## src/rtl/div_requester.sv

```systemverilog
// rtl/div_requester.sv - Divide request sequencer: operand prep, core handshake, sign fix, writeback.
// Optional macro DIV_RESULT_REUSE_EN keeps the last core result and replays it for repeated operands.
module div_requester #(
    parameter int DIV_WIDTH = 32,
    parameter int ID_W = 3,
    localparam int CLZ_W = $clog2(DIV_WIDTH)
) (
    input  logic                 clk,
    input  logic                 rst,
    input  logic                 issue_valid,
    output logic                 issue_ready,
    input  logic [DIV_WIDTH-1:0] issue_rs1,
    input  logic [DIV_WIDTH-1:0] issue_rs2,
    input  logic [1:0]           issue_op,
    input  logic [ID_W-1:0]      issue_id,
    output logic                 div_start,
    output logic [DIV_WIDTH-1:0] div_dividend,
    output logic [DIV_WIDTH-1:0] div_divisor,
    output logic [CLZ_W-1:0]     div_dividend_CLZ,
    output logic [CLZ_W-1:0]     div_divisor_CLZ,
    input  logic                 div_done,
    input  logic [DIV_WIDTH-1:0] div_quotient,
    input  logic [DIV_WIDTH-1:0] div_remainder,
    output logic                 wb_valid,
    input  logic                 wb_ack,
    output logic [DIV_WIDTH-1:0] wb_data,
    output logic [ID_W-1:0]      wb_id
);

    typedef enum logic [2:0] {
        IDLE,
        START,
        WAIT,
        CAPTURE,
        RESULT
    } state_t;

    state_t state, state_next;

    logic                 accept;
    logic                 in_signed;
    logic                 in_neg1;
    logic                 in_neg2;
    logic                 div_by_zero;
    logic                 reuse_hit;
    logic [DIV_WIDTH-1:0] in_mag1;
    logic [DIV_WIDTH-1:0] in_mag2;
    logic [DIV_WIDTH-1:0] bypass_data;
    logic [DIV_WIDTH-1:0] quot_fix;
    logic [DIV_WIDTH-1:0] rem_fix;

    logic [1:0]           op_q;
    logic [ID_W-1:0]      id_q;
    logic                 neg1_q;
    logic                 neg2_q;
    logic [DIV_WIDTH-1:0] mag1_q;
    logic [DIV_WIDTH-1:0] mag2_q;
    logic [CLZ_W-1:0]     clz1_q;
    logic [CLZ_W-1:0]     clz2_q;
    logic [DIV_WIDTH-1:0] wb_data_q;

    // Zero saturates to DIV_WIDTH-1 so the count always fits in CLZ_W bits.
    function automatic logic [CLZ_W-1:0] clz(input logic [DIV_WIDTH-1:0] v);
        logic [CLZ_W-1:0] n;
        logic             found;
        n     = CLZ_W'(DIV_WIDTH - 1);
        found = 1'b0;
        for (int i = DIV_WIDTH - 1; i >= 0; i--) begin
            if (!found && v[i]) begin
                n     = CLZ_W'(DIV_WIDTH - 1 - i);
                found = 1'b1;
            end
        end
        return n;
    endfunction

    assign accept      = (state == IDLE) && issue_valid;
    assign in_signed   = ~issue_op[0];
    assign in_neg1     = in_signed & issue_rs1[DIV_WIDTH-1];
    assign in_neg2     = in_signed & issue_rs2[DIV_WIDTH-1];
    assign in_mag1     = in_neg1 ? -issue_rs1 : issue_rs1;
    assign in_mag2     = in_neg2 ? -issue_rs2 : issue_rs2;
    assign div_by_zero = (issue_rs2 == '0);

    // Both corrections are formed for every signed op so the reuse store holds each one.
    assign quot_fix = (neg1_q ^ neg2_q) ? -div_quotient : div_quotient;
    assign rem_fix  = neg1_q ? -div_remainder : div_remainder;

`ifdef DIV_RESULT_REUSE_EN
    logic                 reuse_valid;
    logic                 st_signed;
    logic                 st_neg1;
    logic                 st_neg2;
    logic [DIV_WIDTH-1:0] st_mag1;
    logic [DIV_WIDTH-1:0] st_mag2;
    logic [DIV_WIDTH-1:0] st_quot;
    logic [DIV_WIDTH-1:0] st_rem;

    assign reuse_hit = reuse_valid && (st_signed == in_signed) &&
                       (st_neg1 == in_neg1) && (st_neg2 == in_neg2) &&
                       (st_mag1 == in_mag1) && (st_mag2 == in_mag2);

    assign bypass_data = div_by_zero ? (issue_op[1] ? issue_rs1 : '1)
                                     : (issue_op[1] ? st_rem : st_quot);

    always_ff @(posedge clk) begin
        if (!rst) begin
            reuse_valid <= 1'b0;
        end else if (state == CAPTURE) begin
            reuse_valid <= 1'b1;
        end
    end

    always_ff @(posedge clk) begin
        if (state == CAPTURE) begin
            st_signed <= ~op_q[0];
            st_neg1   <= neg1_q;
            st_neg2   <= neg2_q;
            st_mag1   <= mag1_q;
            st_mag2   <= mag2_q;
            st_quot   <= quot_fix;
            st_rem    <= rem_fix;
        end
    end
`else
    assign reuse_hit   = 1'b0;
    assign bypass_data = issue_op[1] ? issue_rs1 : '1;
`endif

    always_ff @(posedge clk) begin
        if (!rst) begin
            state <= IDLE;
        end else begin
            state <= state_next;
        end
    end

    always_comb begin
        state_next  = state;
        issue_ready = 1'b0;
        div_start   = 1'b0;
        wb_valid    = 1'b0;
        case (state)
            IDLE: begin
                issue_ready = 1'b1;
                if (issue_valid) begin
                    state_next = (div_by_zero || reuse_hit) ? RESULT : START;
                end
            end
            START: begin
                div_start  = 1'b1;
                state_next = div_done ? CAPTURE : WAIT;
            end
            WAIT: begin
                if (div_done) begin
                    state_next = CAPTURE;
                end
            end
            CAPTURE: begin
                state_next = RESULT;
            end
            RESULT: begin
                wb_valid = 1'b1;
                if (wb_ack) begin
                    state_next = IDLE;
                end
            end
            default: begin
                state_next = IDLE;
            end
        endcase
    end

    // Operand registers change only on accept, which keeps the core inputs stable while busy.
    always_ff @(posedge clk) begin
        if (accept) begin
            op_q      <= issue_op;
            id_q      <= issue_id;
            neg1_q    <= in_neg1;
            neg2_q    <= in_neg2;
            mag1_q    <= in_mag1;
            mag2_q    <= in_mag2;
            clz1_q    <= clz(in_mag1);
            clz2_q    <= clz(in_mag2);
            wb_data_q <= bypass_data;
        end else if (state == CAPTURE) begin
            wb_data_q <= op_q[1] ? rem_fix : quot_fix;
        end
    end

    assign div_dividend     = mag1_q;
    assign div_divisor      = mag2_q;
    assign div_dividend_CLZ = clz1_q;
    assign div_divisor_CLZ  = clz2_q;
    assign wb_data          = wb_data_q;
    assign wb_id            = id_q;

endmodule
```

## config.mk

```make
export PLATFORM = asap7
export DESIGN_NAME = div_requester
export DESIGN_NICKNAME = d
export VERILOG_FILES = /design/src/rtl/div_requester.sv
export SDC_FILE = /design/constraint.sdc
export NUM_CORES = 1
export LEC_CHECK = 0
export ABC_CLOCK_PERIOD_IN_PS = 613
export BUFFER_PORTS_ARGS = -buffer_cell BUFx2_ASAP7_75t_R
export CORE_MARGIN = 1.2
export CORE_UTILIZATION = 56
export CORNER = TC
export CTS_CLUSTER_SIZE = 30
export DETAILED_ROUTE_END_ITERATION = 16
export PLACE_DENSITY = 0.87
export SLEW_MARGIN = 0
export SYNTH_ARGS = -nofsm -noshare
export SYNTH_HDL_FRONTEND = slang
export SYNTH_SLANG_ARGS = --single-unit
```

## constraint.sdc

```tcl
# times in ps, capacitances in fF
create_clock -name clk -period 613 [get_ports clk]
set_input_delay 30.65 -clock clk [delete_from_list [all_inputs] [get_ports clk]]
set_output_delay 30.65 -clock clk [all_outputs]
set_load 10 [all_outputs]
```

# --- Word-level counts from Yosys, hierarchy flattened ---
# Cells that the tools add are included.
# Widths: inputs -> output; s select.
op_classes:
  n_addsub: 4
  eq_ne: 7
  mux: 203
  bitwise_logic: 4
  reduce_logical: 137
ops:
  columns: ["op", "count"]
  rows:
  - ["$mux 32", 8]
  - ["$mux 5", 32]
  - ["$mux 1", 130]
  - ["$neg 32->32", 4]
  - ["$mux 4", 16]
  - ["$logic_and 1x1->1", 63]
  - ["$logic_not 1->1", 62]
  - ["$mux 3", 12]
  - ["$logic_not 32->1", 1]
  - ["$reduce_or 16->1", 2]
  - ["$reduce_or 8->1", 2]
  - ["$pmux 3 s5", 1]
  - ["$mux 2", 4]
  - ["$reduce_or 4->1", 2]
  - ["$eq 3x2->1 const B", 2]
  - ["$ne 2x2->1 const B", 3]
  - ["$reduce_or 2->1", 2]
  - ["$eq 3x1->1 const B", 1]
  - ["$eq 3x3->1 const B", 1]
  - ["$logic_not 3->1", 1]
  - ["$reduce_and 3->1", 1]
  - ["$and 1x1->1", 2]
  - ["$reduce_bool 2->1", 1]
  - ["$not 1->1", 1]
  - ["$xor 1x1->1", 1]
totals:
  regBits: 116
  inputBits: 138
  output_inout_bits: 112
  word_cells: 373

# --- Logic depth before layout (Yosys ltp) ---
# Gate-level depths: netlist (run 1).
depth:
  depth_word: 128
  mapped_depth: 12

# --- Worst setup path after synthesis (run 1) ---
# OpenSTA, ideal clock, no wires.
synth_path:
  path_type: "in2reg"
  startpoint: "input port issue_rs2[4]"
  endpoint: "register clz2_q[1], in the netlist div_divisor_CLZ[1]"
  setup_ps: 6.2
  arrival_ps: 455.9
  required_time_ps: 606.8
  path_slack_ps: 150.9
  cell_stages: 11
  n_path_buf: 2
  cell_sequence: "OR5x1 -> BUFx3 -> OR4x1 -> BUFx6f -> OA211x2 -> OR5x1 -> OR4x1 -> OR4x1 -> OR5x1 -> OA211x2 -> OA22x2"
synth_between:
  elab_chain_len: 127
  word_cells_on_any_way: 157
synth_lines:
  columns: ["item", "line_no", "text"]
  rows:
  - ["start, declared", "13", "input logic [DIV_WIDTH-1:0] issue_rs2,"]
  - ["$neg 32->32", "82", "assign in_mag2 = in_neg2 ? -issue_rs2 : issue_rs2;"]
  - ["$mux 32 *", "82", null]
  - ["$mux 1", "69", "if (!found && v[i]) begin"]
  - ["$mux 1", "176", "if (accept) begin"]
  - ["$logic_not 1->1", "69", null]
  - ["$logic_and 1x1->1", "69", null]
  - ["$mux 1", "69", null]
  - ["$mux 1", "176", null]
  - ["[111 not listed]", null, null]
  - ["$mux 1", "176", null]
  - ["$logic_not 1->1", "69", null]
  - ["$logic_and 1x1->1", "69", null]
  - ["$mux 1", "69", null]
  - ["$mux 1", "176", null]
  - ["$logic_not 1->1", "69", null]
  - ["$logic_and 1x1->1", "69", null]
  - ["$reduce_or 2->1 (no source line)", null, null]
  - ["end signal, assigned", "184", "clz2_q <= clz(in_mag2);"]
  - ["end, declared", "59", "logic [CLZ_W-1:0] clz2_q;"]
# Mark *: on every way between the ends. The rest lies on a longest branch, timed or not. The select of a mux whose other input is x is not followed.
# A chain may end at the register's enable or synchronous reset.

# --- Final worst setup path (run 1) ---
# Same ends and word-level chain as after synthesis.

==> key figures, run 1 <==
Clocking
  – Post-cts repair resize count: 0
  – H-Tree Level Count: 4
  – TritonCTS clock tree: done
  – TritonCTS Buffers: 17
  – Maximum buffer depth of the clock tree: 2
  – Clk sinks: between 100 and 150
  – Post CTS Setup Buffer Count: 0
  – Worst-Skew Late Latency: 83 ps
  – Worst-path clk slew: 16 ps
  – Clock tree root buffer cell: BUFx4
  – Hold buffer count at CTS: 32

Detailed routing
  – Final ANT Viol Nets: 0
  – Via density: 7.829
  – Drt drc: 0
  – DR pass1 iterations: 4
  – Post-Route WL: 3707 um
  – Vias: 12530
  – Initial DRC Count: 354
  – Wire per inst: 2.315 um

Floorplan
  – Core ar.: 249.5 sq um
  – Initial Util: 0.5733
  – Die Span X: 18.38 um
  – Die area: 337.8 sq um
  – Die H: between 15 and 20 um
  – Ports: 250
  – FP Rows: 58

Setup path
  – CP max stage delay: 82 ps
  – CP bufs+invs: 2
  – CP required: 685 ps
  – Crit Path Max Fanout: 12
  – Top delay family on crit path: simple AND/OR/NAND/NOR gates
  – CP max stage cell: OR4x1
  – CP Capture Type: flop
  – Reg-to-Reg Start: state[0]
  – CP startpoint kind: input pin
  – Critical-path cell list: BUFx2 -> BUFx2 -> OR5x1 -> OR4x1 -> OA211x2 -> OR5x1 -> OR4x1 -> OR4x1 -> OR5x1 -> OA211x2 -> OA22x2
  – CP Launch Point: issue_rs2[4]
  – Arrival time worst endpoint: 554 ps
  – Critical setup path kind: input pin to flop

Timing
  – Slew HR: 0.2809
  – Min Tclk post-route: 481.8 ps
  – Slew Limit Fails: 0
  – Max frequency: between 2 and 2.5 GHz
  – Worst Skew: 5.431 ps
  – TNS Setup: 0 ps
  – Final Setup Violations: 0
  – Tcrit/Tclk final: 0.7860
  – Setup slack after layout: 131.2 ps
  – Hold Vio Cnt, Final: 0
  – RSZ-0062 raised after global routing: false
  – Fin Hold WS: about 3.4 ps
  – Least-Margin Pin Slew: 230.1 ps

GRT
  – Layer with the highest usage: M2
  – Routing usage on M2: 0.2969
  – GRT Resource Usage Total: 0.1273
  – GRT overflow: 0
  – Pin count of the biggest net entering global routing: 90
  – M3 Usage GRT: 0.2379
  – Global Route M4 Usage: 0.04541
  – First-pass GRT wire length: 5693 um
  – Number of global-route vias before repair: around 11000

Power and ir drop
  – Worst vdd ir: 6.530 mV
  – Leakage: 135.7 nW
  – Total power: approximately 2.2 mW
  – PD cells: around 13000 nW/um^2

Final layout
  – Nets: 1610
  – Area Overhead vs Synth: 17.18%
  – Ant diodes: 0
  – Finished Cell Area: ~170 sq um
  – Most frequent cells in the layout: BUFx2 (291), INVx1 (161), AO21x1 (137), OA21x2 (130), DFFHQNx1 (115)
  – Share of cells above drive strength 1: 0.4633
  – Fillers: 1316
  – Post-layout util: 0.6718
  – Commonest non-fill, non-tap cell in the layout: BUFx2
  – Final Non-Filler Cells: ~1600

Logic synthesis
  – Netlist Area Pre-Place: 143.0 sq um
  – Unique cell type count in the Yosys netlist: 34
  – Register bit total from synthesis: 115
  – Async SR Flop Fraction: 0
  – Synth Flop Type: DFFHQNx1
  – Post-synthesis net count: between 1000 and 1500
  – Synthesis Warnings: 1
  – Seq/Total Area, Yosys: 0.2345
  – Syn Area/Cell: between 0.1 and 0.15 sq um
  – Mapped Cells: 1240

Place
  – Post-Place Worst Slack: a little under 80 ps
  – Cell Area, Placed: 159.0 sq um
  – Cells after DPL: 1529
  – Final Wtd Congestion: 0.6040
  – HPWL Detailed: 2833 um
  – Port bufs: 249

Min path
  – Worst Hold Launch: issue_rs2[16]
  – Worst Hold Class: input pin to flop

Run status
  – Status: completed

Flow run
  – Max Cap Viol: 0
## area by class of cell
cell class | count | area, sq um | area share
Clock buffer | 24 | 4.913 | 0.02932
Inverter | 161 | 7.042 | 0.04202
Timing Repair Buffer | 298 | 21.91 | 0.1308
Multi-Input combinational cell | 879 | 96.08 | 0.5733
Clock inverter | 8 | 0.7144 | 0.004263
Tap cell | 116 | 3.383 | 0.02018
Sequential cell | 115 | 33.53 | 0.2001
## synth_stat cells, types with 22 or more instances
cell / number / share of area
AND3x1: 45 / 0.028
INVx1: 161 / 0.049
NAND2x1: 76 / 0.046
XOR2x2: 40 / 0.045
DFFHQNx1: 115 / 0.23
AND2x2: 33 / 0.020
NOR2x1: 22 / 0.013
OR2x2: 24 / 0.015
OA21x2: 130 / 0.093
AO21x1: 137 / 0.084
OR3x1: 66 / 0.040
XNOR2x2: 71 / 0.080
OR4x1: 54 / 0.039
OR5x1: 25 / 0.020
BUFx2: 82 / 0.042
OA211x2: 37 / 0.030
## metal layers
metal | vias to the layer above | wire (um) | share of wire
M7 | - | 0 | 0
M6 | 0 | 0 | 0
M5 | 2 | 183 | 0.049
M4 | 161 | 529 | 0.14
M3 | 1029 | 1690 | 0.46
M2 | 6555 | 1303 | 0.35
M1 | 4787 | - | -
## kinds of logic (layout without fill, tap and decap cells)
logic type / after synthesis / count (layout) / synth area share
AOI/OAI and AO/OA: 395 / 395 / 0.2984
xor gates and xnor gates: 111 / 111 / 0.1245
buffers and inverters: 246 / 491 / 0.09369
DFF: 115 / 115 / 0.2345
and+or+nand+nor: 373 / 373 / 0.2490
## path summary, 6_finish.rpt
check	to	slack, ps	cells after the start
hold / removal	div_divisor[16]	3	3
hold reg to reg	div_dividend[7]	54	1
setup reg to reg	div_dividend_CLZ[3]	187	6
setup / recovery	div_divisor_CLZ[1]	131	11
## flip-flops by register name, summed over array words and instances (netlist names)
name              count
neg2_q                1
neg1_q                1
div_divisor_CLZ       5
op_q                  1
wb_data              32
wb_id                 3
div_divisor          32
state                 3
div_dividend         32
div_dividend_CLZ      5
## worst register-to-register path: stages, from the launching register on
cell	delay, ps
DFFHQNx1	81
AND3x1	33
BUFx3	44
AND2x2	49
BUFx6f	42
OA211x2	149
AO21x1	24
## where the power goes
part           internal [mW]  switching, mW
logic                  0.582          0.838
registers              0.430         0.0407
clock network          0.173          0.103
total                   1.18          0.983
(Power assumes the default switching activity.)
==> inputs of run 2 (changes only) <==
ABC_CLOCK_PERIOD_IN_PS = 440   (was 613)
CORE_UTILIZATION = 51   (was 56)
PLACE_DENSITY = 0.84   (was 0.87)
clock period = 440 ps   (was 613 ps; I/O delays follow)
==> run 2 against run 1 <==
- cell count is 7.4% higher
- non-clock buffer count up 114
- first-iteration DRC count shrank 1.7%
- register-to-register slack worse by 120 ps
- largest cell class unchanged
- die area increased by 8.5%
- critical path type unchanged
- setup slack worse by 120 ps
- largest power group unchanged
- clock skew rose by 0.56 ps
- utilization decreased by 2.6 points
==> key figures, run 2 (synthesized netlist as in run 1, its figures left out) <==
Setup path
  – Crit Reg-Reg Endpoint: wb_data[25]
  – CP Capture Type: flop
  – CP max stage cell: OR4x1
  – Setup slack, reg-to-reg: approximately 69 ps
  – Reg-to-Reg Start: neg1_q
  – CP required: 511 ps
  – Most used cell, CP: OR4x1
  – Arrival time worst endpoint: between 400 and 500 ps
  – FF-to-FF path depth: 9
  – CP startpoint kind: input pin
  – CP max stage delay: ~65 ps
  – Critical-path cell list: BUFx2 -> BUFx2 -> OR5x1 -> OR4x1 -> BUFx3 -> OA21x2 -> OR3x1 -> OR4x1 -> OR4x1 -> OR5x1 -> OA211x2 -> OA22x2
  – Crit Path Max Fanout: 8
  – Critical setup path kind: input pin to flop

Min path
  – Worst Hold Class: input pin to flop
  – Worst Hold Launch: issue_rs1[22]
  – Hold endpoint: div_dividend[22]
  – WHS Path Cells: 3

Floorplan
  – Initial Util: 0.5204
  – FP Rows: between 60 and 70
  – Die H: 19.15 um
  – Ports: 250
  – Die area: 366.5 sq um
  – Die Span X: 19.15 um
  – Core ar.: 274.8 sq um

Clocking
  – TritonCTS Buffers: 17
  – Worst-Skew Late Latency: 85 ps
  – H-Tree Level Count: 4
  – Post-cts repair resize count: 0
  – Clk sinks: 115
  – Maximum buffer depth of the clock tree: 2
  – Worst-path clk slew: 14 ps
  – TritonCTS clock tree: done
  – Clock tree root buffer cell: BUFx4

GRT
  – Routing usage on M2: 0.2806
  – Number of global-route vias before repair: 11850
  – First-pass GRT wire length: 5906 um
  – Layer with the highest usage: M2
  – M3 Usage GRT: 0.2410
  – GRT Resource Usage Total: 0.1238
  – Global Route M4 Usage: 0.04160
  – Pin count of the biggest net entering global routing: 90
  – GRT overflow: 0

Power and ir drop
  – Sequential Power Share: 0.214
  – Internal power: 1.676 mW
  – Clock power frac: 0.121
  – PD cells: ~17000 nW/um^2
  – Switch share: 0.4499
  – Switch Pwr: 1.371 mW
  – Worst vdd ir: 10.02 mV
  – Logic pwr share: 0.665
  – Leakage: about 150 nW

Timing
  – Slew HR: 0.4401
  – Max frequency: 2.359 GHz
  – Setup slack after layout: 16.14 ps
  – RSZ-0062 raised after global routing: false
  – Hold Vio Cnt, Final: 0
  – Slew Limit Fails: 0
  – Fin Hold WS: 3.759 ps
  – Tcrit/Tclk final: 0.9633
  – Worst Skew: 5.987 ps
  – Least-Margin Pin Slew: 179.2 ps
  – TNS Setup: 0 ps
  – Final Setup Violations: 0
  – Min Tclk post-route: 423.9 ps

Final layout
  – Finished Cell Area: 177.4 sq um
  – Sequential cell area: about 34 sq um
  – Area Overhead vs Synth: 24.07%
  – Fillers: between 1000 and 1500
  – Nets: 1724
  – Share of cells above drive strength 1: 0.5013
  – Most frequent cells in the layout: BUFx2 (315), INVx1 (161), AO21x1 (137), OA21x2 (130), DFFHQNx1 (115)
  – Ant diodes: 0
  – Area occupied by multi-input gates: 96.08 sq um
  – Final Non-Filler Cells: 1720
  – Commonest non-fill, non-tap cell in the layout: BUFx2

Detailed routing
  – DR pass1 iterations: 4
  – Wire per inst: 2.245 um
  – Initial DRC Count: 348
  – Via density: 7.603
  – Vias: 13080
  – Drt drc: 0
  – Post-Route WL: 3861 um
  – Final ANT Viol Nets: 0

Place
  – HPWL Detailed: a little over 3000 um
  – Cell Area, Placed: 167.3 sq um
  – Port bufs: 249
  – Cells after DPL: 1624
  – Post-Place Worst Slack: -33.04 ps
  – Final Wtd Congestion: roughly 0.60

Run status
  – Status: completed

Flow run
  – Max Cap Viol: 0
-- run 2: cell count changes in the layout (fill, tap and decap cells not counted) --
cell	change
BUFx6f	+4
BUFx24	-1
INVx6	-1
BUFx3	+84
BUFx4f	+3
INVx5	-2
BUFx10	+2
BUFx2	+24
-- run 2: timing repair --
item | in CTS | in global routing
setup buffers | 0 | 0
endpoints found under the hold margin | 53 | 0
hold buffers | 65 | 0
-- run 2: area by class of cell --
cell class,count,share of cell area
Clock buffer,26,0.02794
Clock inverter,5,0.002219
Inverter,161,0.03969
Multi-Input combinational cell,879,0.5415
Sequential cell,115,0.1890
Tap cell,122,0.02005
Timing Repair Buffer,412,0.1796
-- run 2: critical path: cells and delay by family --
family,cells,cell delay (ps)
simple gates,6,301
compound gates,3,96
buf+inv,3,72
-- run 2: power by group through the flow --
stage | Clock (mW) | Sequential [mW] | Combinational (mW)
6_report | 0.368 | 0.652 | 2.03
5_1_grt | 0.380 | 0.659 | 2.09
4_1_cts | 0.370 | 0.653 | 2.02
3_5_place_dp | 0 | 0.663 | 1.98
3_3_place_gp | 0 | 0.661 | 1.97
2_1_floorplan | 0 | 0.652 | 1.68
-- run 2: routing by layer --
| metal | routed length, um | up-vias | part of all wire |
|---|---|---|---|
| M5 | 202 | 2 | 0.052 |
| M2 | 1348 | 6850 | 0.35 |
| M6 | 0 | 2 | 0 |
| M3 | 1788 | 1017 | 0.46 |
| M7 | 0 | - | 0 |
| M1 | - | 5014 | - |
| M4 | 520 | 193 | 0.13 |
-- run 2: how the worst max path moves through the flow --
stage                  from            endpoint  depth (start not counted)
3_5_place_dp   issue_rs2[4]  div_divisor_CLZ[1]                         11
4_1_cts        issue_rs2[4]  div_divisor_CLZ[1]                         12
6_report       issue_rs2[4]  div_divisor_CLZ[1]                         12
2_1_floorplan  issue_rs2[4]  div_divisor_CLZ[1]                         11
5_1_grt        issue_rs2[4]  div_divisor_CLZ[1]                         11
3_3_place_gp   issue_rs2[4]  div_divisor_CLZ[1]                         10
-- run 2: stage by stage --
stage,util,total power [mW]
6_report,0.6457,3.047
5_1_grt,0.6457,3.129
4_1_cts,0.6457,3.044
3_5_place_dp,0.6089,2.646
3_3_place_gp,0.6089,2.629
2_1_floorplan,-,2.336
==> inputs of run 3 (changes only) <==
CELL_PAD_IN_SITES_DETAIL_PLACEMENT = 1   (was not set)
CELL_PAD_IN_SITES_GLOBAL_PLACEMENT = 2   (was not set)
CORE_UTILIZATION = 31   (was 51)
PLACE_DENSITY = 0.83   (was 0.84)
SETUP_SLACK_MARGIN = 2.0   (was not set)
SLEW_MARGIN = 10   (was 0)
==> run 3 against run 2 <==
- clock skew decreased by 0.68 ps
- cell count increased by 1.2%
- power increased by 4.5%
- design area increased by 1.2%
- critical endpoint unchanged
==> key figures, run 3 (synthesized netlist as in run 1, its figures left out) <==
Final layout
  – Final Non-Filler Cells: 1741
  – Most frequent cells in the layout: BUFx2 (299), INVx1 (161), AO21x1 (137), OA21x2 (130), DFFHQNx1 (115)
  – Finished Cell Area: 179.6 sq um
  – Nets: 1710
  – Ant diodes: 0
  – Area Overhead vs Synth: 25.57%
  – Share of cells above drive strength 1: 0.4972
  – Commonest non-fill, non-tap cell in the layout: BUFx2

Detailed routing
  – Via density: 7.391
  – Wire per inst: 2.593 um
  – Final ANT Viol Nets: 0
  – Vias: 12870
  – Post-Route WL: around 4500 um
  – Initial DRC Count: 215
  – DR pass1 iterations: 4
  – Drt drc: 0

Place
  – HPWL Detailed: 3645 um
  – Cell Area, Placed: approximately 170 sq um
  – Port bufs: 249
  – Cells after DPL: 1660
  – Final Wtd Congestion: 0.5658

Clocking
  – TritonCTS Buffers: 17
  – Clock tree root buffer cell: BUFx8
  – Clk sinks: 115
  – Maximum buffer depth of the clock tree: 2
  – TritonCTS clock tree: done
  – Worst-Skew Late Latency: 78 ps
  – Worst-path clk slew: 12 ps
  – H-Tree Level Count: 4

Setup path
  – Reg-to-Reg Start: state[0]
  – FF-to-FF path depth: 5
  – Arrival time worst endpoint: 487 ps
  – Setup slack, reg-to-reg: 62 ps
  – Crit Reg-Reg Endpoint: div_dividend_CLZ[3]
  – CP required: 504 ps
  – CP Capture Type: flop
  – Crit Path Max Fanout: 7
  – Critical setup path kind: input pin to flop
  – CP startpoint kind: input pin

Flow run
  – Max Cap Viol: 0

GRT
  – GRT overflow: 0
  – Number of global-route vias before repair: 12260
  – GRT Resource Usage Total: 0.09470
  – First-pass GRT wire length: 6779 um
  – Pin count of the biggest net entering global routing: 90

Floorplan
  – Ports: 250
  – FP Rows: a little under 80
  – Die area: approximately 570 sq um
  – Initial Util: 0.3176
  – Core ar.: 450.3 sq um
  – Die H: ~24 um
  – Die Span X: 23.88 um

Min path
  – WHS Path Cells: 3
  – Hold endpoint: wb_data[14]
  – Worst Hold Launch: issue_rs1[14]
  – Worst Hold Class: input pin to flop

Power and ir drop
  – Total power: 3.183 mW
  – Leakage: between 150 and 200 nW
  – PD cells: 17730 nW/um^2
  – Worst vdd ir: 8.091 mV

Timing
  – Fin Hold WS: 6.258 ps
  – Max frequency: 2.364 GHz
  – Min Tclk post-route: 423.1 ps
  – Worst Skew: 5.306 ps
  – Final Setup Violations: 0
  – Tcrit/Tclk final: 0.9615
  – Slew Limit Fails: 0
  – Slew HR: 0.2329
  – TNS Setup: 0 ps
  – Hold Vio Cnt, Final: 0
  – RSZ-0062 raised after global routing: false
  – Least-Margin Pin Slew: 245.5 ps

Run status
  – Status: completed
==> run 3: through the flow <==
stage          utilization  setup WS [ps]
6_report            0.3988          16.92
5_1_grt             0.3988          14.85
4_1_cts             0.3988          26.39
3_5_place_dp        0.3738         -36.51
3_3_place_gp        0.3738         -33.49
2_1_floorplan            -         -7.873
==> run 3: power breakdown <==
part	switching (mW)	total (mW)	leakage, nW	internal, mW
registers	0.0524	0.653	26.2	0.601
logic	1.19	2.02	115	0.829
clock network	0.166	0.510	11.8	0.344
==> run 3: how the worst max path moves through the flow <==
stage	start	end	slack [ps]	cells after the start
final	issue_rs2[4]	div_divisor_CLZ[1]	17	12
after global routing	issue_rs2[4]	div_divisor_CLZ[1]	15	12
after CTS	issue_rs2[4]	div_divisor_CLZ[1]	26	12
after detailed placement	issue_rs2[3]	div_divisor_CLZ[2]	-37	12
after global placement	issue_rs2[4]	div_divisor_CLZ[2]	-33	12
after floorplan	issue_rs2[4]	div_divisor_CLZ[1]	-8	11
==> run 3: timing repair <==
item,in CTS,in global routing
hold endpoints to repair,37,0
gates resized for setup,0,0
setup buffers,0,0
endpoints found under the setup margin,0,0
hold buffers,49,0
==> run 3: worst max-delay path, stage by stage <==
cell     delay [ps]
BUFx2            15
BUFx2            19
OR5x1            54
OR4x1            63
BUFx3            37
OR4x1            39
AND3x1           23
OR4x1            43
OR4x1            55
OR5x1            48
OA211x2          40
OA22x2           26
==> run 3: cell type report <==
class	count	area [sq um]
multi-input cells	879	96.08
well taps	156	4.549
clock inverters	8	0.6853
inverters	161	7.042
repair buffers	398	30.71
fillers	2954	270.8
clock buffers	24	6.984
flip-flops and latches	115	33.53
==> run 3: routing by layer <==
layer  GRT usage  vias up  wire, um
M1             -     4987         -
M2        0.2205     7041      1876
M3        0.1775      661      2009
M4       0.03070      176       385
M5       0.03516        2       242
M6             0        0         0
M7             0        -         0
